<file path="src/rtl/mem_burst_initiator.sv">
// Burst initiator for a synchronous byte RAM: streams write bytes into, or read bytes out of, consecutive wrapping addresses.
// Optional fill mode (constant-byte write bursts) is compiled in with `define MBI_FILL_EN.
module mem_burst_initiator #(
    parameter int ADDR_W = 7,
    parameter int DATA_W = 8
) (
    input  logic              clk,
    input  logic              rst_n,
    input  logic              cmd_valid,
    output logic              cmd_ready,
    input  logic              cmd_write,
    input  logic [ADDR_W-1:0] cmd_addr,
    input  logic [ADDR_W-1:0] cmd_len,
    input  logic              cmd_fill,
    input  logic [DATA_W-1:0] cmd_fill_data,
    input  logic              wr_valid,
    output logic              wr_ready,
    input  logic [DATA_W-1:0] wr_data,
    output logic              rd_valid,
    input  logic              rd_ready,
    output logic [DATA_W-1:0] rd_data,
    output logic [ADDR_W-1:0] mem_addr,
    output logic              mem_wr,
    output logic [DATA_W-1:0] mem_wdata,
    input  logic [DATA_W-1:0] mem_rdata,
    output logic              busy
);

    // Handshakes: a transfer happens on a rising edge where valid and ready are both high;
    // valid never depends on ready, and ready is a pure function of registered state.

    typedef enum logic [1:0] {IDLE, WRITE, READ, DRAIN} state_t;

    state_t            state, state_nxt;
    logic [ADDR_W-1:0] cur_addr;
    logic [ADDR_W-1:0] count;
    logic              rd_p0;
    logic              rd_p1;
    logic [DATA_W-1:0] fifo_mem [4];
    logic [1:0]        wptr, rptr;
    logic [2:0]        fifo_cnt;
    logic [2:0]        credit_used;
    logic              fill_mode;
    logic [DATA_W-1:0] fill_byte;
    logic [DATA_W-1:0] beat_data;
    logic              cmd_fire, wr_beat, rd_issue, push, pop, last;

`ifdef MBI_FILL_EN
    always_ff @(posedge clk or negedge rst_n) begin
        if (!rst_n) begin
            fill_mode <= 1'b0;
            fill_byte <= '0;
        end else if (cmd_fire) begin
            fill_mode <= cmd_write & cmd_fill;
            fill_byte <= cmd_fill_data;
        end
    end
`else
    logic unused_fill;
    assign fill_mode   = 1'b0;
    assign fill_byte   = '0;
    assign unused_fill = ^{cmd_fill, cmd_fill_data};
`endif

    assign cmd_ready   = (state == IDLE);
    assign cmd_fire    = cmd_valid & cmd_ready;
    assign wr_ready    = (state == WRITE) & ~fill_mode;
    assign wr_beat     = (state == WRITE) & (fill_mode | wr_valid);
    assign beat_data   = fill_mode ? fill_byte : wr_data;
    assign last        = (count == '0);

    // Reads in flight (address registered, data returning) reserve FIFO space so it never overflows.
    assign credit_used = fifo_cnt + {2'b00, rd_p0} + {2'b00, rd_p1};
    assign rd_issue    = (state == READ) & (credit_used < 3'd4);
    assign push        = rd_p1;
    assign pop         = (fifo_cnt != 3'd0) & rd_ready;

    assign rd_valid    = (fifo_cnt != 3'd0);
    assign rd_data     = fifo_mem[rptr];
    assign busy        = (state != IDLE) | (fifo_cnt != 3'd0) | rd_p0 | rd_p1 | mem_wr;

    always_ff @(posedge clk or negedge rst_n) begin
        if (!rst_n) state <= IDLE;
        else        state <= state_nxt;
    end

    always_comb begin
        state_nxt = state;
        case (state)
            IDLE:  if (cmd_fire) state_nxt = cmd_write ? WRITE : READ;
            WRITE: if (wr_beat && last) state_nxt = IDLE;
            READ:  if (rd_issue && last) state_nxt = DRAIN;
            DRAIN: if (!rd_p0 && !rd_p1 && fifo_cnt == 3'd0) state_nxt = IDLE;
            default: state_nxt = IDLE;
        endcase
    end

    always_ff @(posedge clk or negedge rst_n) begin
        if (!rst_n) begin
            cur_addr  <= '0;
            count     <= '0;
            mem_addr  <= '0;
            mem_wr    <= 1'b0;
            mem_wdata <= '0;
            rd_p0     <= 1'b0;
            rd_p1     <= 1'b0;
        end else begin
            mem_wr <= 1'b0;
            rd_p0  <= rd_issue;
            rd_p1  <= rd_p0;
            if (cmd_fire) begin
                cur_addr <= cmd_addr;
                count    <= cmd_len;
            end
            if (wr_beat) begin
                mem_addr  <= cur_addr;
                mem_wr    <= 1'b1;
                mem_wdata <= beat_data;
                cur_addr  <= cur_addr + ADDR_W'(1);
                count     <= count - ADDR_W'(1);
            end
            if (rd_issue) begin
                mem_addr <= cur_addr;
                cur_addr <= cur_addr + ADDR_W'(1);
                count    <= count - ADDR_W'(1);
            end
        end
    end

    // Storage is cleared on reset so rd_data reads zero while the FIFO is empty after reset.
    always_ff @(posedge clk or negedge rst_n) begin
        if (!rst_n) begin
            for (int i = 0; i < 4; i++) fifo_mem[i] <= '0;
            wptr     <= 2'd0;
            rptr     <= 2'd0;
            fifo_cnt <= 3'd0;
        end else begin
            if (push) begin
                fifo_mem[wptr] <= mem_rdata;
                wptr           <= wptr + 2'd1;
            end
            if (pop) rptr <= rptr + 2'd1;
            case ({push, pop})
                2'b10:   fifo_cnt <= fifo_cnt + 3'd1;
                2'b01:   fifo_cnt <= fifo_cnt - 3'd1;
                default: fifo_cnt <= fifo_cnt;
            endcase
        end
    end

endmodule

</file>
<file path="config.mk">
export PLATFORM = ihp-sg13g2
export DESIGN_NAME = mem_burst_initiator
export DESIGN_NICKNAME = d
export VERILOG_FILES = /design/src/rtl/mem_burst_initiator.sv
export SDC_FILE = /design/constraint.sdc
export NUM_CORES = 1
export LEC_CHECK = 0
export ABC_AREA = 1
export BUFFER_PORTS_ARGS = -buffer_cell sg13g2_buf_4
export CORE_ASPECT_RATIO = 1.75
export CORE_UTILIZATION = 50
export DETAILED_ROUTE_END_ITERATION = 10
export PLACE_DENSITY = 0.75
export SYNTH_ARGS = -nofsm -noshare
export SYNTH_HDL_FRONTEND = slang
export SYNTH_SLANG_ARGS = --single-unit
</file>
<file path="constraint.sdc">
create_clock -name clk -period 1.42 [get_ports clk]
set_clock_uncertainty 0.15 [all_clocks]
set_input_delay 0.071 -clock clk [delete_from_list [all_inputs] [get_ports clk]]
set_output_delay 0.071 -clock clk [all_outputs]
set_load 0.02 [all_outputs]
</file>
==> impl_results.html, run 1 <==
<table>
<tr><th>Metric</th><th>Value</th></tr>
<tr><th colspan="2">Synthesis</th></tr>
<tr><td>Mapped Cells</td><td>between 300 and 400</td></tr>
<tr><td>Dominant cell type by area after synthesis</td><td>sg13g2_dfrbpq_1</td></tr>
<tr><td>Register area share after synthesis</td><td>55.6%</td></tr>
<tr><td>Average cell area after synthesis</td><td>approximately 17 µm²</td></tr>
<tr><td>Fraction of synthesized area in multiplexers</td><td>under 10%</td></tr>
<tr><td>Post-synthesis share of cell area spent on xor and xnor gates</td><td>roughly 3.2%</td></tr>
<tr><td>Register bit count reported by yosys</td><td>73</td></tr>
<tr><td>Compound-cell area share of the yosys netlist</td><td>roughly an eighth</td></tr>
<tr><td>Number of unique standard cell types used by synthesis</td><td>26</td></tr>
<tr><td>Main area contributors after synthesis</td><td>sg13g2_dfrbpq_1 56%, sg13g2_nand2_1 11%, sg13g2_o21ai_1 6.4%, sg13g2_mux2_1 3.7%, sg13g2_a21oi_1 3.1%</td></tr>
<tr><td>Main combinational cell family by area after synthesis</td><td>simple AND/OR/NAND/NOR gates</td></tr>
<tr><td>Mapped Nets</td><td>431</td></tr>
<tr><td>Proportion of netlist area held by the largest area contributor</td><td>55.6%</td></tr>
<tr><td>Primary flip-flop cell chosen by synthesis mapping</td><td>sg13g2_dfrbpq_1</td></tr>
<tr><td>Area of the mapped netlist</td><td>around 0.0064 mm²</td></tr>
<tr><td>Warning count from the yosys run</td><td>1</td></tr>
<tr><td>Simple logic cell fraction of the synthesized area</td><td>between 10% and 20%</td></tr>
<tr><th colspan="2">Timing</th></tr>
<tr><td>Setup repair after global routing missed its margin</td><td>yes</td></tr>
<tr><td>Final critical delay including setup and external delays</td><td>around 1.3 ns</td></tr>
<tr><td>Max-fanout violation count</td><td>1</td></tr>
<tr><td>Final setup TNS</td><td>0 ns</td></tr>
<tr><td>Transition at the pin with the smallest max-transition slack</td><td>0.289 ns</td></tr>
<tr><td>Headroom to the max-slew limit</td><td>88.5%</td></tr>
<tr><td>Total setup violations reported at the end of the flow</td><td>0</td></tr>
<tr><td>Slew Viols, Final</td><td>0</td></tr>
<tr><td>Final Hold Fails</td><td>0</td></tr>
<tr><td>Share of the clock period used by the worst path after layout</td><td>approximately 94%</td></tr>
<tr><td>PnR worst setup slack</td><td>approximately 0.086 ns</td></tr>
<tr><td>Highest achievable clock rate</td><td>around 750 MHz</td></tr>
<tr><th colspan="2">Worst setup path</th></tr>
<tr><td>Crit Path Category</td><td>reg2out</td></tr>
<tr><td>Data arrival time of the worst path</td><td>about 1.1 ns</td></tr>
<tr><td>Cells along the critical path</td><td>inv_1, buf_1, nand2_1, a22oi_1, buf_4</td></tr>
<tr><td>Critical path peak fanout</td><td>8</td></tr>
<tr><td>Type of element launching the critical path</td><td>register</td></tr>
<tr><td>Count of buffering cells on the critical path with inverters included</td><td>3</td></tr>
<tr><td>Data required time at the worst endpoint</td><td>between 1 and 1.5 ns</td></tr>
<tr><td>Cell family with most CP delay</td><td>buffers and inverters</td></tr>
<tr><td>CP max-delay cell</td><td>sg13g2_dfrbpq_1</td></tr>
<tr><td>Worst setup EP type</td><td>output pin</td></tr>
<tr><td>Delay of the slowest cell on the worst path</td><td>0.22 ns</td></tr>
<tr><th colspan="2">Outcome</th></tr>
<tr><td>Run status</td><td>complete, but fails checks</td></tr>
<tr><td>Failing checks</td><td>fanout limit</td></tr>
<tr><th colspan="2">Final layout</th></tr>
<tr><td>Number of inserted diodes</td><td>0</td></tr>
<tr><td>Share of layout cells above drive strength 1</td><td>about a quarter</td></tr>
<tr><td>Utilization of the core after routing</td><td>70.7%</td></tr>
<tr><td>Area growth from synthesis to layout</td><td>38.5%</td></tr>
<tr><td>Number of fillers in the final layout</td><td>between 500 and 600</td></tr>
<tr><td>Final net count</td><td>575</td></tr>
<tr><th colspan="2">Floorplanning</th></tr>
<tr><td>Die height</td><td>185 µm</td></tr>
<tr><td>Number of rows created at floorplan</td><td>39</td></tr>
<tr><td>Initial cell density of the core</td><td>about half</td></tr>
<tr><td>Core Box Area</td><td>~0.013 mm²</td></tr>
<tr><td>Top Ports</td><td>between 70 and 80</td></tr>
<tr><td>Well Taps</td><td>0</td></tr>
<tr><td>Chip Width</td><td>about 120 µm</td></tr>
<tr><td>Die Footprint</td><td>0.0223 mm²</td></tr>
<tr><th colspan="2">Place</th></tr>
<tr><td>DPL Wire Length</td><td>9280 µm</td></tr>
<tr><td>Worst slack, placed</td><td>approximately 0.083 ns</td></tr>
<tr><td>IO Port Bufs</td><td>63</td></tr>
<tr><td>Final weighted congestion in routability-driven placement</td><td>around 0.52</td></tr>
<tr><th colspan="2">Detailed routing</th></tr>
<tr><td>Routed wire length</td><td>12700 µm</td></tr>
<tr><td>Total number of vias</td><td>3021</td></tr>
<tr><td>Routed vias/inst</td><td>5.65</td></tr>
<tr><td>Number of nets with antenna violations after detailed routing</td><td>0</td></tr>
<tr><td>DRT iter0 DRCs</td><td>150</td></tr>
<tr><td>TritonRoute pass-1 iters</td><td>4</td></tr>
<tr><td># DRC</td><td>0</td></tr>
<tr><td>DR WL/cell</td><td>~24 µm</td></tr>
<tr><th colspan="2">Power and ir drop</th></tr>
<tr><td>Power Dens Cells</td><td>slightly below 900 mW/mm²</td></tr>
<tr><td>Leakage power</td><td>about 320 nW</td></tr>
<tr><td>VDD IR-drop max</td><td>roughly 8.5 mV</td></tr>
<tr><th colspan="2">Clock tree</th></tr>
<tr><td>TritonCTS clock tree</td><td>done</td></tr>
<tr><td># H-tree levels</td><td>4</td></tr>
<tr><td>Number of clock sinks</td><td>73</td></tr>
<tr><td>Number of clock buffers inserted by TritonCTS</td><td>17</td></tr>
<tr><td>Source-to-sink clock delay at the later pin of the worst-skew pair</td><td>0.29 ns</td></tr>
<tr><td>Clock slew at reported path FFs</td><td>~0.030 ns</td></tr>
<tr><td>Root buffer cell</td><td>sg13g2_buf_8</td></tr>
<tr><td>Clock tree buffer depth</td><td>2</td></tr>
<tr><th colspan="2">GRT</th></tr>
<tr><td>Initial antenna violation count</td><td>0</td></tr>
<tr><td>First-pass GRT wire length</td><td>20600 µm</td></tr>
<tr><td>GRT Resource Usage Total</td><td>between 8 and 9%</td></tr>
<tr><td>Overflow left after global routing</td><td>0</td></tr>
<tr><td>Vias in the first global route</td><td>~3100</td></tr>
<tr><td>Pin count of the biggest net entering global routing</td><td>17</td></tr>
<tr><th colspan="2">Job</th></tr>
<tr><td>Max-capacitance violation count</td><td>0</td></tr>
<tr><th colspan="2">Worst hold path</th></tr>
<tr><td>Worst min-delay path category</td><td>in2reg</td></tr>
</table>
==> cells in the final DEF, fill, tap and decap left out, drive strengths merged, types with 2 or more instances in the layout <==
cell type,n
nor2,18
dlygate4sd3,34
a22oi,14
xor2,3
o21ai,45
mux2,13
nor3,5
buf,124
nand3,8
nor2b,3
nand2,111
xnor2,11
dfrbpq,73
inv,46
a21oi,23
nand4,2
==> Yosys cell counts, types with 2 or more instances <==
cell type	number
sg13g2_inv_1	36
sg13g2_buf_8	4
sg13g2_a21oi_1	22
sg13g2_a22oi_1	14
sg13g2_nand2_1	93
sg13g2_buf_1	10
sg13g2_xor2_1	3
sg13g2_nor3_2	2
sg13g2_inv_2	3
sg13g2_mux2_1	13
sg13g2_dfrbpq_1	73
sg13g2_nand3_1	8
sg13g2_nor2b_1	2
sg13g2_xnor2_1	11
sg13g2_nand4_1	2
sg13g2_nor2_2	6
sg13g2_nand2_2	18
sg13g2_nor2_1	12
sg13g2_nor3_1	3
sg13g2_o21ai_1	45
==> routing by layer <==
layer | track usage [%] | routed length (µm) | vias to the layer above
Metal1 | - | - | 1613
Metal2 | 23.5 | 7730 | 1352
Metal3 | 11.4 | 4690 | 56
Metal4 | 0 | 307 | 0
Metal5 | 0 | 0 | -
==> final timing paths <==
path,start,end,slack (ns),cells past startpoint
worst max register to register,state[0],mem_wdata[2],0.14,7
worst min register to register,rd_p0,push,0.07,0
max in group asynchronous,rst_n,mem_addr[4],0.48,4
worst max-delay path,rptr[0],rd_data[5],0.09,5
worst min-delay path,cmd_valid,state[1],0.04,7
min in group asynchronous,rst_n,fifo_mem[13],0.34,3
==> through the flow <==
stage / std cells / total power, mW / hold WS, ns / instance area [µm²]
floorplan: 386 / 4.68 / 0.0180 / 6430
global placement: 476 / 5.43 / 0.0628 / 7530
detailed placement: 476 / 5.49 / 0.0617 / 7530
CTS: 534 / 7.97 / 0.0111 / 8870
global route: 535 / 8.30 / 0.0491 / 8900
finish: 535 / 7.93 / 0.0396 / 8900
==> kinds of logic (layout without fill, tap and decap cells) <==
group / Yosys count / in the layout
AND/OR/NAND/NOR: 149 / 149
AO/OA/AOI/OAI: 82 / 82
flip-flops: 73 / 73
buffers and inverters: 55 / 204
XOR/XNOR: 14 / 14
multiplexers: 13 / 13
==> layout make-up <==
cell class	count	area (µm²)	area share (%)
clock buffers	17	749	8.42
repair buffers	141	1860	20.9
inverters	39	221	2.49
multi-input cells	258	2450	27.5
flip-flops and latches	73	3580	40.2
clock inverters	7	38.1	0.428
==> sequential cells by signal (all words and copies together) (netlist names) <==
name	flops
rptr	2
cur_addr	7
mem_addr	7
mem_wdata	8
push	1
rd_p0	1
count	7
fifo_mem	32
mem_wr	1
state	2
wptr	2
fifo_cnt	3
==> what timing repair did <==
item                                    4_1_cts  5_1_grt
hold buffers                                 34        0
resized for setup                             0        5
endpoints found under the setup margin        0       19
hold endpoints to repair                     80        0
setup buffers                                 0        1
==> where the power goes <==
| part | switching, mW | total, mW | internal, mW |
|---|---|---|---|
| Sequential | 0.261 | 3.53 | 3.27 |
| Combinational | 1.06 | 2.02 | 0.964 |
| Clock | 0.686 | 2.38 | 1.70 |
| Total | 2.00 | 7.93 | 5.93 |
==> worst min-delay path, stage by stage <==
cell and delay, ns:
sg13g2_buf_4 0.06, sg13g2_inv_1 0.05, sg13g2_a22oi_1 0.10, sg13g2_inv_1 0.04, sg13g2_a21oi_1 0.03, sg13g2_nand3_1 0.04, sg13g2_nand2_1 0.04
Power figures use the tool's default switching activity.
==> run 2, diff against run 1 <==
--- a/config.mk
+++ b/config.mk
@@ -5,12 +5,12 @@
 export SDC_FILE = /design/constraint.sdc
 export NUM_CORES = 1
 export LEC_CHECK = 0
-export ABC_AREA = 1
+export ABC_AREA = 0
 export BUFFER_PORTS_ARGS = -buffer_cell sg13g2_buf_4
 export CORE_ASPECT_RATIO = 1.75
-export CORE_UTILIZATION = 50
+export CORE_UTILIZATION = 35
+export CTS_CLUSTER_SIZE = 7
 export DETAILED_ROUTE_END_ITERATION = 10
-export PLACE_DENSITY = 0.75
 export SYNTH_ARGS = -nofsm -noshare
 export SYNTH_HDL_FRONTEND = slang
 export SYNTH_SLANG_ARGS = --single-unit
==> impl_results.html, run 2 <==
<table>
<tr><th>Metric</th><th>Value</th></tr>
<tr><th colspan="2">Final layout</th></tr>
<tr><td>Number of fillers in the final layout</td><td>965 (+76%)</td></tr>
<tr><td>Sequential cell area in the final layout</td><td>0.00358 mm² (+0.10%)</td></tr>
<tr><td>Register containing the most flip-flops in the final layout</td><td>fifo_mem</td></tr>
<tr><td>Multi-input gate area in the final layout</td><td>0.00228 mm² (-7.0%)</td></tr>
<tr><td>Number of inserted diodes</td><td>0 (unchanged)</td></tr>
<tr><td>Commonest non-fill, non-tap cell in the layout</td><td>sg13g2_dfrbpq_1</td></tr>
<tr><td>Fin area</td><td>0.00877 mm² (-1.5%)</td></tr>
<tr><td>Largest registers</td><td>fifo_mem: 32 flops, mem_wdata: 8 flops</td></tr>
<tr><td>Final net count</td><td>477 (-17%)</td></tr>
<tr><td>Top library cells by usage in the layout, fill and taps aside</td><td>70 x sg13g2_dfrbpq_1, 64 x sg13g2_buf_4, 43 x sg13g2_mux2_1</td></tr>
<tr><td>Number of flip-flops in the largest register</td><td>32 (unchanged)</td></tr>
<tr><td>Share of layout cells above drive strength 1</td><td>24.3% (+0.52 points)</td></tr>
<tr><td>Area growth from synthesis to layout</td><td>42.6%</td></tr>
<tr><th colspan="2">Floorplanning</th></tr>
<tr><td>Top Ports</td><td>73 (unchanged)</td></tr>
<tr><td>Chip Width</td><td>135 µm (+12%)</td></tr>
<tr><td>Die height</td><td>210 µm (+14%)</td></tr>
<tr><td>Well Taps</td><td>0 (unchanged)</td></tr>
<tr><td>Core Box Area</td><td>0.0174 mm² (+38%)</td></tr>
<tr><td>Die Footprint</td><td>0.0284 mm² (+27%)</td></tr>
<tr><td>Initial cell density of the core</td><td>35.4% (-16 points)</td></tr>
<tr><td>Number of rows created at floorplan</td><td>46 (+18%)</td></tr>
<tr><th colspan="2">Place</th></tr>
<tr><td>DPL Wire Length</td><td>8840 µm (-4.8%)</td></tr>
<tr><td>IO Port Bufs</td><td>63 (unchanged)</td></tr>
<tr><td>Cell area reported after detailed placement</td><td>0.00722 mm² (-4.1%)</td></tr>
<tr><td>Final weighted congestion in routability-driven placement</td><td>0.487 (-6.7%)</td></tr>
<tr><td>Worst slack, placed</td><td>-0.0189 ns (-0.102 ns)</td></tr>
<tr><th colspan="2">Synthesis</th></tr>
<tr><td>Main area contributors after synthesis</td><td>sg13g2_dfrbpq_1 58%, sg13g2_mux2_1 13%, sg13g2_mux4_1 5.6%, sg13g2_o21ai_1 2.7%, sg13g2_nand2_1 2.0%</td></tr>
<tr><td>Number of unique standard cell types used by synthesis</td><td>33 (+27%)</td></tr>
<tr><td>Area of the mapped netlist</td><td>0.00615 mm² (-4.3%)</td></tr>
<tr><td>Library cell with the highest instance count after synthesis</td><td>sg13g2_dfrbpq_1</td></tr>
<tr><td>Register area share after synthesis</td><td>58.1% (+2.5 points)</td></tr>
<tr><td>Mapped Nets</td><td>316 (-27%)</td></tr>
<tr><td>Warning count from the yosys run</td><td>1 (unchanged)</td></tr>
<tr><td>Dominant cell type by area after synthesis</td><td>sg13g2_dfrbpq_1</td></tr>
<tr><td>Mapped Cells</td><td>271 (-30%)</td></tr>
<tr><td>Proportion of netlist area held by the largest area contributor</td><td>58.1% (+2.5 points)</td></tr>
<tr><td>Register bit count reported by yosys</td><td>73 (unchanged)</td></tr>
<tr><td>Primary flip-flop cell chosen by synthesis mapping</td><td>sg13g2_dfrbpq_1</td></tr>
<tr><td>Average cell area after synthesis</td><td>22.7 µm² (+36%)</td></tr>
<tr><td>List of most frequent post-synthesis cells</td><td>73 x sg13g2_dfrbpq_1, 43 x sg13g2_mux2_1, 18 x sg13g2_inv_1, 18 x sg13g2_o21ai_1, 17 x sg13g2_nand2_1</td></tr>
<tr><th colspan="2">Detailed routing</th></tr>
<tr><td>Routed vias/inst</td><td>5.89 (+4.3%)</td></tr>
<tr><td>Metal3 wire length</td><td>4720 µm (+0.58%)</td></tr>
<tr><td>Highest Signal Layer</td><td>Metal4</td></tr>
<tr><td>Metal4 WL post-DR</td><td>160 µm (-48%)</td></tr>
<tr><td>Number of nets with antenna violations after detailed routing</td><td>0 (unchanged)</td></tr>
<tr><td>TritonRoute pass-1 iters</td><td>4 (unchanged)</td></tr>
<tr><td>Routed wire length</td><td>11900 µm (-6.8%)</td></tr>
<tr><td>Sum of routed wire segments on Metal2</td><td>6990 µm (-9.6%)</td></tr>
<tr><td>DRT iter0 DRCs</td><td>100 (-33%)</td></tr>
<tr><td># DRC</td><td>0 (unchanged)</td></tr>
<tr><td>DR WL/cell</td><td>27.2 µm (+14%)</td></tr>
<tr><td>Total number of vias</td><td>2574 (-15%)</td></tr>
<tr><th colspan="2">Clock tree</th></tr>
<tr><td>Clock tree buffer depth</td><td>2 (unchanged)</td></tr>
<tr><td>Source-to-sink clock delay at the later pin of the worst-skew pair</td><td>0.29 ns (about the same)</td></tr>
<tr><td>Clock slew at reported path FFs</td><td>0.03 ns (about the same)</td></tr>
<tr><td>Number of clock sinks</td><td>73 (unchanged)</td></tr>
<tr><td># H-tree levels</td><td>4 (unchanged)</td></tr>
<tr><td>Root buffer cell</td><td>sg13g2_buf_8</td></tr>
<tr><td>Number of clock buffers inserted by TritonCTS</td><td>17 (unchanged)</td></tr>
<tr><td>TritonCTS clock tree</td><td>done</td></tr>
<tr><th colspan="2">GRT</th></tr>
<tr><td>Pin count of the biggest net entering global routing</td><td>17 (unchanged)</td></tr>
<tr><td>Initial antenna violation count</td><td>0 (unchanged)</td></tr>
<tr><td>First-pass GRT wire length</td><td>18700 µm (-9.4%)</td></tr>
<tr><td>Vias in the first global route</td><td>2750 (-13%)</td></tr>
<tr><td>Overflow left after global routing</td><td>0 (unchanged)</td></tr>
<tr><td>GRT Resource Usage Total</td><td>6.00% (-2.4 points)</td></tr>
<tr><th colspan="2">Timing</th></tr>
<tr><td>PnR worst setup slack</td><td>0.00255 ns (-0.0830 ns)</td></tr>
<tr><td>Max-fanout violation count</td><td>1 (unchanged)</td></tr>
<tr><td>Final Hold Fails</td><td>0 (unchanged)</td></tr>
<tr><td>Slew Viols, Final</td><td>0 (unchanged)</td></tr>
<tr><td>Headroom to the max-slew limit</td><td>88.3% (-0.22 points)</td></tr>
<tr><td>Transition at the pin with the smallest max-transition slack</td><td>0.294 ns (+0.00559 ns)</td></tr>
<tr><td>Total setup violations reported at the end of the flow</td><td>0 (unchanged)</td></tr>
<tr><td>Share of the clock period used by the worst path after layout</td><td>99.8% (+5.8 points)</td></tr>
<tr><td>Setup repair after global routing missed its margin</td><td>yes</td></tr>
<tr><td>Final critical delay including setup and external delays</td><td>1.42 ns (+0.0830 ns)</td></tr>
<tr><td>Highest achievable clock rate</td><td>705 MHz (-5.9%)</td></tr>
<tr><th colspan="2">Worst setup path</th></tr>
<tr><td>Data required time at the worst endpoint</td><td>1.20 ns (about the same)</td></tr>
<tr><td>Delay of the slowest cell on the worst path</td><td>0.21 ns (about the same)</td></tr>
<tr><td>Count of buffering cells on the critical path with inverters included</td><td>2 (-1)</td></tr>
<tr><td>Cells along the critical path</td><td>buf_8, or3_1, or3_2, or4_1, buf_8</td></tr>
<tr><td>Cell repeated most along the worst path</td><td>sg13g2_buf_8</td></tr>
<tr><td>Cell family with most CP delay</td><td>simple AND/OR/NAND/NOR gates</td></tr>
<tr><td>End of the worst register-to-register path</td><td>count[1]</td></tr>
<tr><td>Type of element launching the critical path</td><td>register</td></tr>
<tr><td>CP max-delay cell</td><td>sg13g2_or4_1</td></tr>
<tr><td>Startpoint of the worst-slack reg-to-reg timing path</td><td>fifo_cnt[0]</td></tr>
<tr><td>Worst setup EP type</td><td>output pin</td></tr>
<tr><td>Data arrival time of the worst path</td><td>1.20 ns (+0.09 ns)</td></tr>
<tr><td>Crit Path Category</td><td>reg2out</td></tr>
<tr><td>Minimum setup slack among reg-to-reg paths</td><td>0.04 ns (-0.10 ns)</td></tr>
<tr><td>Number of cells traversed by the worst register-to-register path</td><td>9 (+2)</td></tr>
<tr><td>Critical path peak fanout</td><td>2 (-6)</td></tr>
<tr><th colspan="2">Worst hold path</th></tr>
<tr><td>Cell depth of the worst hold path</td><td>0 (-7)</td></tr>
<tr><td>Terminating pin of the worst hold path</td><td>push</td></tr>
<tr><td>Worst min-delay path category</td><td>reg2reg</td></tr>
<tr><td>Start point of the worst min-delay path</td><td>rd_p0</td></tr>
<tr><th colspan="2">Power and ir drop</th></tr>
<tr><td>Leakage power</td><td>615 nW (+93%)</td></tr>
<tr><td>VDD IR-drop max</td><td>16.1 mV (+88%)</td></tr>
<tr><td>Power Dens Cells</td><td>1180 mW/mm² (+33%)</td></tr>
<tr><th colspan="2">Outcome</th></tr>
<tr><td>Failing checks</td><td>fanout limit</td></tr>
<tr><td>Run status</td><td>complete, but fails checks</td></tr>
<tr><th colspan="2">Job</th></tr>
<tr><td>Max-capacitance violation count</td><td>0 (unchanged)</td></tr>
</table>
run 2: cell type report:
cell class | count | share of cell area, %
Clock buffer | 17 | 8.55
Timing Repair Buffer | 154 | 23.0
Multi-Input combinational cell | 168 | 26.0
Inverter | 18 | 1.12
Sequential cell | 73 | 40.8
Clock inverter | 7 | 0.435
run 2: through the flow:
| stage | TNS [ns] | hold WS (ns) | utilization, % | cells | total power [mW] |
|---|---|---|---|---|---|
| detailed placement | -0.105 | 0.0763 | 41.6 | 361 | 7.76 |
| global placement | 0 | 0.0692 | 41.6 | 361 | 7.68 |
| floorplan | 0 | 0.0180 | - | 271 | 6.64 |
| CTS | -0.0427 | 0.0774 | 50.1 | 429 | 10.3 |
| global route | -0.0775 | 0.0842 | 50.5 | 437 | 10.9 |
| finish | 0 | 0.0808 | 50.5 | 437 | 10.4 |
run 2: logic make-up (layout without fill, tap and decap cells):
logic type                count (synthesis)  in the layout  synth area share (%)
muxes                                    54             54                  18.9
AOI/OAI and AO/OA                        44             44                  7.19
buffers and inverters                    30            196                  4.81
and+or+nand+nor                          60             60                  8.58
xor gates and xnor gates                 10             10                  2.36
DFF                                      73             73                  58.1
run 2: how the worst max path moves through the flow:
| stage | startpoint | end | slack [ns] | cells past startpoint |
|---|---|---|---|---|
| finish | fifo_cnt[0] | busy | 0.003 | 5 |
| global route | fifo_cnt[0] | busy | -0.06 | 5 |
| CTS | fifo_cnt[0] | busy | -0.04 | 5 |
| detailed placement | push | fifo_mem[5] | -0.02 | 3 |
| global placement | push | fifo_mem[0] | 0.05 | 3 |
| floorplan | state[0] | count[5] | 0.05 | 8 |
run 2: per-layer routing:
| layer | global-route usage [%] | vias to the layer above |
|---|---|---|
| Metal4 | 0 | 0 |
| Metal1 | - | 1357 |
| Metal3 | 8.68 | 38 |
| Metal2 | 16.0 | 1179 |
| Metal5 | 0 | - |
run 2: power by group:
part | switching, mW | total, mW | internal [mW]
logic | 1.48 | 3.42 | 1.95
registers | 0.384 | 4.56 | 4.18
clock network | 0.691 | 2.39 | 1.70
run 2: worst register-to-register path, stage delays in order (launching register included):
cell	delay, ns
sg13g2_dfrbpq_2	0.19
sg13g2_buf_1	0.07
sg13g2_o21ai_1	0.06
sg13g2_a21oi_2	0.08
sg13g2_mux2_2	0.22
sg13g2_or2_2	0.20
sg13g2_buf_1	0.09
sg13g2_buf_1	0.07
sg13g2_a22oi_1	0.08
sg13g2_o21ai_1	0.06
run 2: repair_timing:
| item | CTS | global route |
|---|---|---|
| pin swaps | 3 | 4 |
| gates cloned | 0 | 0 |
| setup endpoints to repair | 3 | 17 |
| setup buffers | 10 | 9 |
| hold endpoints to repair | 81 | 0 |
| hold buffers | 36 | 0 |
| gates resized for setup | 6 | 4 |
==> run 3, diff against run 2 <==
--- a/config.mk
+++ b/config.mk
@@ -11,6 +11,7 @@
 export CORE_UTILIZATION = 35
 export CTS_CLUSTER_SIZE = 7
 export DETAILED_ROUTE_END_ITERATION = 10
+export RECOVER_POWER = 25
 export SYNTH_ARGS = -nofsm -noshare
 export SYNTH_HDL_FRONTEND = slang
 export SYNTH_SLANG_ARGS = --single-unit
==> impl_results.html, run 3 (synthesis results as in run 2) <==
<table>
<tr><th>Metric</th><th>Value</th></tr>
<tr><th colspan="2">Outcome</th></tr>
<tr><td>Run status</td><td>complete, but fails checks</td></tr>
<tr><td>Failing checks</td><td>fanout limit</td></tr>
<tr><th colspan="2">Place</th></tr>
<tr><td>IO Port Bufs</td><td>63 (unchanged)</td></tr>
<tr><td>Cells after DPL</td><td>361 (unchanged)</td></tr>
<tr><td>Final weighted congestion in routability-driven placement</td><td>0.487 (unchanged)</td></tr>
<tr><td>Cell area reported after detailed placement</td><td>0.00722 mm² (unchanged)</td></tr>
<tr><td>DPL Wire Length</td><td>8840 µm (unchanged)</td></tr>
<tr><th colspan="2">Worst setup path</th></tr>
<tr><td>Worst setup EP type</td><td>output pin</td></tr>
<tr><td>Crit Path Category</td><td>reg2out</td></tr>
<tr><td>Data arrival time of the worst path</td><td>1.20 ns (about the same)</td></tr>
<tr><td>Type of element launching the critical path</td><td>register</td></tr>
<tr><td>Critical path peak fanout</td><td>2 (unchanged)</td></tr>
<tr><td>Data required time at the worst endpoint</td><td>1.20 ns (about the same)</td></tr>
<tr><td>Minimum setup slack among reg-to-reg paths</td><td>0.04 ns (about the same)</td></tr>
<tr><th colspan="2">Floorplanning</th></tr>
<tr><td>Well Taps</td><td>0 (unchanged)</td></tr>
<tr><td>Chip Width</td><td>135 µm (unchanged)</td></tr>
<tr><td>Top Ports</td><td>73 (unchanged)</td></tr>
<tr><td>Die height</td><td>210 µm (unchanged)</td></tr>
<tr><td>Core Box Area</td><td>0.0174 mm² (unchanged)</td></tr>
<tr><td>Die Footprint</td><td>0.0284 mm² (unchanged)</td></tr>
<tr><td>Initial cell density of the core</td><td>35.4% (unchanged)</td></tr>
<tr><td>Number of rows created at floorplan</td><td>46 (unchanged)</td></tr>
<tr><th colspan="2">GRT</th></tr>
<tr><td>Initial antenna violation count</td><td>0 (unchanged)</td></tr>
<tr><td>Overflow left after global routing</td><td>0 (unchanged)</td></tr>
<tr><td>First-pass GRT wire length</td><td>18700 µm (unchanged)</td></tr>
<tr><td>GRT Resource Usage Total</td><td>6.00% (unchanged)</td></tr>
<tr><td>Vias in the first global route</td><td>2750 (unchanged)</td></tr>
<tr><td>Pin count of the biggest net entering global routing</td><td>17 (unchanged)</td></tr>
<tr><th colspan="2">Detailed routing</th></tr>
<tr><td>DR WL/cell</td><td>27.2 µm (about the same)</td></tr>
<tr><td>DRT iter0 DRCs</td><td>79 (-21%)</td></tr>
<tr><td>Total number of vias</td><td>2581 (+0.27%)</td></tr>
<tr><td>TritonRoute pass-1 iters</td><td>4 (unchanged)</td></tr>
<tr><td>Routed wire length</td><td>11900 µm (about the same)</td></tr>
<tr><td>Metal3 wire length</td><td>4720 µm (about the same)</td></tr>
<tr><td>Sum of routed wire segments on Metal2</td><td>7010 µm (+0.36%)</td></tr>
<tr><td>Metal4 WL post-DR</td><td>133 µm (-17%)</td></tr>
<tr><td>Number of nets with antenna violations after detailed routing</td><td>0 (unchanged)</td></tr>
<tr><td>Routed vias/inst</td><td>5.91 (+0.27%)</td></tr>
<tr><td># DRC</td><td>0 (unchanged)</td></tr>
<tr><th colspan="2">Clock tree</th></tr>
<tr><td>Root buffer cell</td><td>sg13g2_buf_8</td></tr>
<tr><td>Clock tree buffer depth</td><td>2 (unchanged)</td></tr>
<tr><td>Source-to-sink clock delay at the later pin of the worst-skew pair</td><td>0.29 ns (about the same)</td></tr>
<tr><td>Number of clock sinks</td><td>73 (unchanged)</td></tr>
<tr><td>Number of clock buffers inserted by TritonCTS</td><td>17 (unchanged)</td></tr>
<tr><td>TritonCTS clock tree</td><td>done</td></tr>
<tr><td># H-tree levels</td><td>4 (unchanged)</td></tr>
<tr><td>Clock slew at reported path FFs</td><td>0.03 ns (about the same)</td></tr>
<tr><th colspan="2">Power and ir drop</th></tr>
<tr><td>Fraction of power consumed by the clock network</td><td>23.1% (about the same)</td></tr>
<tr><td>Internal power</td><td>7.78 mW (-0.55%)</td></tr>
<tr><td>Pwr Total</td><td>10.3 mW (-0.44%)</td></tr>
<tr><td>VDD IR-drop max</td><td>16.0 mV (about the same)</td></tr>
<tr><td>Power Dens Cells</td><td>1190 mW/mm² (+0.29%)</td></tr>
<tr><td>Share of total power in sequential cells</td><td>44.1% (about the same)</td></tr>
<tr><td>Leakage power</td><td>617 nW (+0.22%)</td></tr>
<tr><td>Net switching power figure</td><td>2.55 mW (about the same)</td></tr>
<tr><td>Switching Fraction</td><td>24.7% (+0.083 points)</td></tr>
<tr><td>Proportion of power drawn by combinational gates</td><td>32.7% (-0.3 points)</td></tr>
<tr><th colspan="2">Worst hold path</th></tr>
<tr><td>Worst min-delay path category</td><td>reg2reg</td></tr>
<tr><th colspan="2">Timing</th></tr>
<tr><td>Transition at the pin with the smallest max-transition slack</td><td>0.294 ns (+0.000178 ns)</td></tr>
<tr><td>Total setup violations reported at the end of the flow</td><td>0 (unchanged)</td></tr>
<tr><td>Share of the clock period used by the worst path after layout</td><td>99.9% (+0.10 points)</td></tr>
<tr><td>Max-fanout violation count</td><td>1 (unchanged)</td></tr>
<tr><td>Final Hold Fails</td><td>0 (unchanged)</td></tr>
<tr><td>Highest achievable clock rate</td><td>705 MHz (-0.10%)</td></tr>
<tr><td>Setup repair after global routing missed its margin</td><td>yes</td></tr>
<tr><td>Final critical delay including setup and external delays</td><td>1.42 ns (+0.00148 ns)</td></tr>
<tr><td>Final setup TNS</td><td>0 ns (unchanged)</td></tr>
<tr><td>Smallest hold slack</td><td>0.0808 ns (+0.0000360 ns)</td></tr>
<tr><td>Headroom to the max-slew limit</td><td>88.3% (about the same)</td></tr>
<tr><td>Slew Viols, Final</td><td>0 (unchanged)</td></tr>
<tr><th colspan="2">Final layout</th></tr>
<tr><td>Number of cells in the finished layout apart from fillers</td><td>437 (unchanged)</td></tr>
<tr><td>Number of inserted diodes</td><td>0 (unchanged)</td></tr>
<tr><td>Register containing the most flip-flops in the final layout</td><td>fifo_mem</td></tr>
<tr><td>Final net count</td><td>477 (unchanged)</td></tr>
<tr><td>Area growth from synthesis to layout</td><td>41.5%</td></tr>
<tr><td>Fin area</td><td>0.00871 mm² (-0.72%)</td></tr>
<tr><td>Share of layout cells above drive strength 1</td><td>21.7% (-2.5 points)</td></tr>
<tr><td>Largest registers</td><td>fifo_mem: 32 flops, mem_wdata: 8 flops</td></tr>
<tr><td>Number of flip-flops in the largest register</td><td>32 (unchanged)</td></tr>
<tr><td>Commonest non-fill, non-tap cell in the layout</td><td>sg13g2_dfrbpq_1</td></tr>
<tr><td>Top library cells by usage in the layout, fill and taps aside</td><td>70 x sg13g2_dfrbpq_1, 56 x sg13g2_buf_4, 51 x sg13g2_buf_1</td></tr>
<tr><th colspan="2">Job</th></tr>
<tr><td>Max-capacitance violation count</td><td>0 (unchanged)</td></tr>
</table>
## run 3: changes by cell type in the layout (fill, tap and decap cells not counted)
cell	delta
sg13g2_buf_1	+11
sg13g2_buf_2	-3
sg13g2_buf_4	-8
## run 3: power groups by stage
stage	combinational [mW]	sequential [mW]	clock, mW
2_1_floorplan	2.08	4.56	0
3_3_place_gp	3.14	4.54	0
3_5_place_dp	3.20	4.56	0
4_1_cts	3.36	4.57	2.43
5_1_grt	3.66	4.64	2.51
6_report	3.38	4.56	2.39
## run 3: metrics by stage
step           util (%)  setup slack [ns]
2_1_floorplan         -            0.0532
3_3_place_gp       41.6            0.0500
3_5_place_dp       41.6           -0.0189
4_1_cts            50.1           -0.0427
5_1_grt            50.1           -0.0619
6_report           50.1           0.00108
## run 3: path summary, 6_finish.rpt
| kind | startpoint | to | depth (start not counted) |
|---|---|---|---|
| min in group asynchronous | rst_n | fifo_mem[31] | 3 |
| worst max register to register | fifo_cnt[0] | count[1] | 9 |
| worst min-delay path | rd_p0 | push | 0 |
| worst min register to register | rd_p0 | push | 0 |
| worst max-delay path | fifo_cnt[0] | busy | 5 |
| max in group asynchronous | rst_n | mem_wdata[2] | 4 |
## run 3: critical path, cell delays in order, from the launching register on
cell	delay, ns
sg13g2_dfrbpq_2	0.19
sg13g2_buf_8	0.07
sg13g2_or3_1	0.14
sg13g2_or3_2	0.19
sg13g2_or4_1	0.21
sg13g2_buf_8	0.10
## run 3: layout make-up
| cell class | instances | area [µm²] |
|---|---|---|
| clock buffers | 17 | 749 |
| fillers | 973 | 8650 |
| multi-input cells | 168 | 2280 |
| flip-flops and latches | 73 | 3580 |
| clock inverters | 7 | 38.1 |
| inverters | 18 | 98.0 |
| repair buffers | 154 | 1960 |
## run 3: repair_timing
item,4_1_cts,5_1_grt
setup buffers,10,9
gates resized for setup,6,4
pin swaps,3,4
endpoints found under the setup margin,3,17
hold buffers,36,0
hold endpoints to repair,81,0
## run 3: metal layers
| metal | part of all wire (%) | track usage (%) |
|---|---|---|
| Metal2 | 59 | 16.0 |
| Metal3 | 40 | 8.68 |
| Metal4 | 1.1 | 0 |
| Metal5 | 0 | 0 |
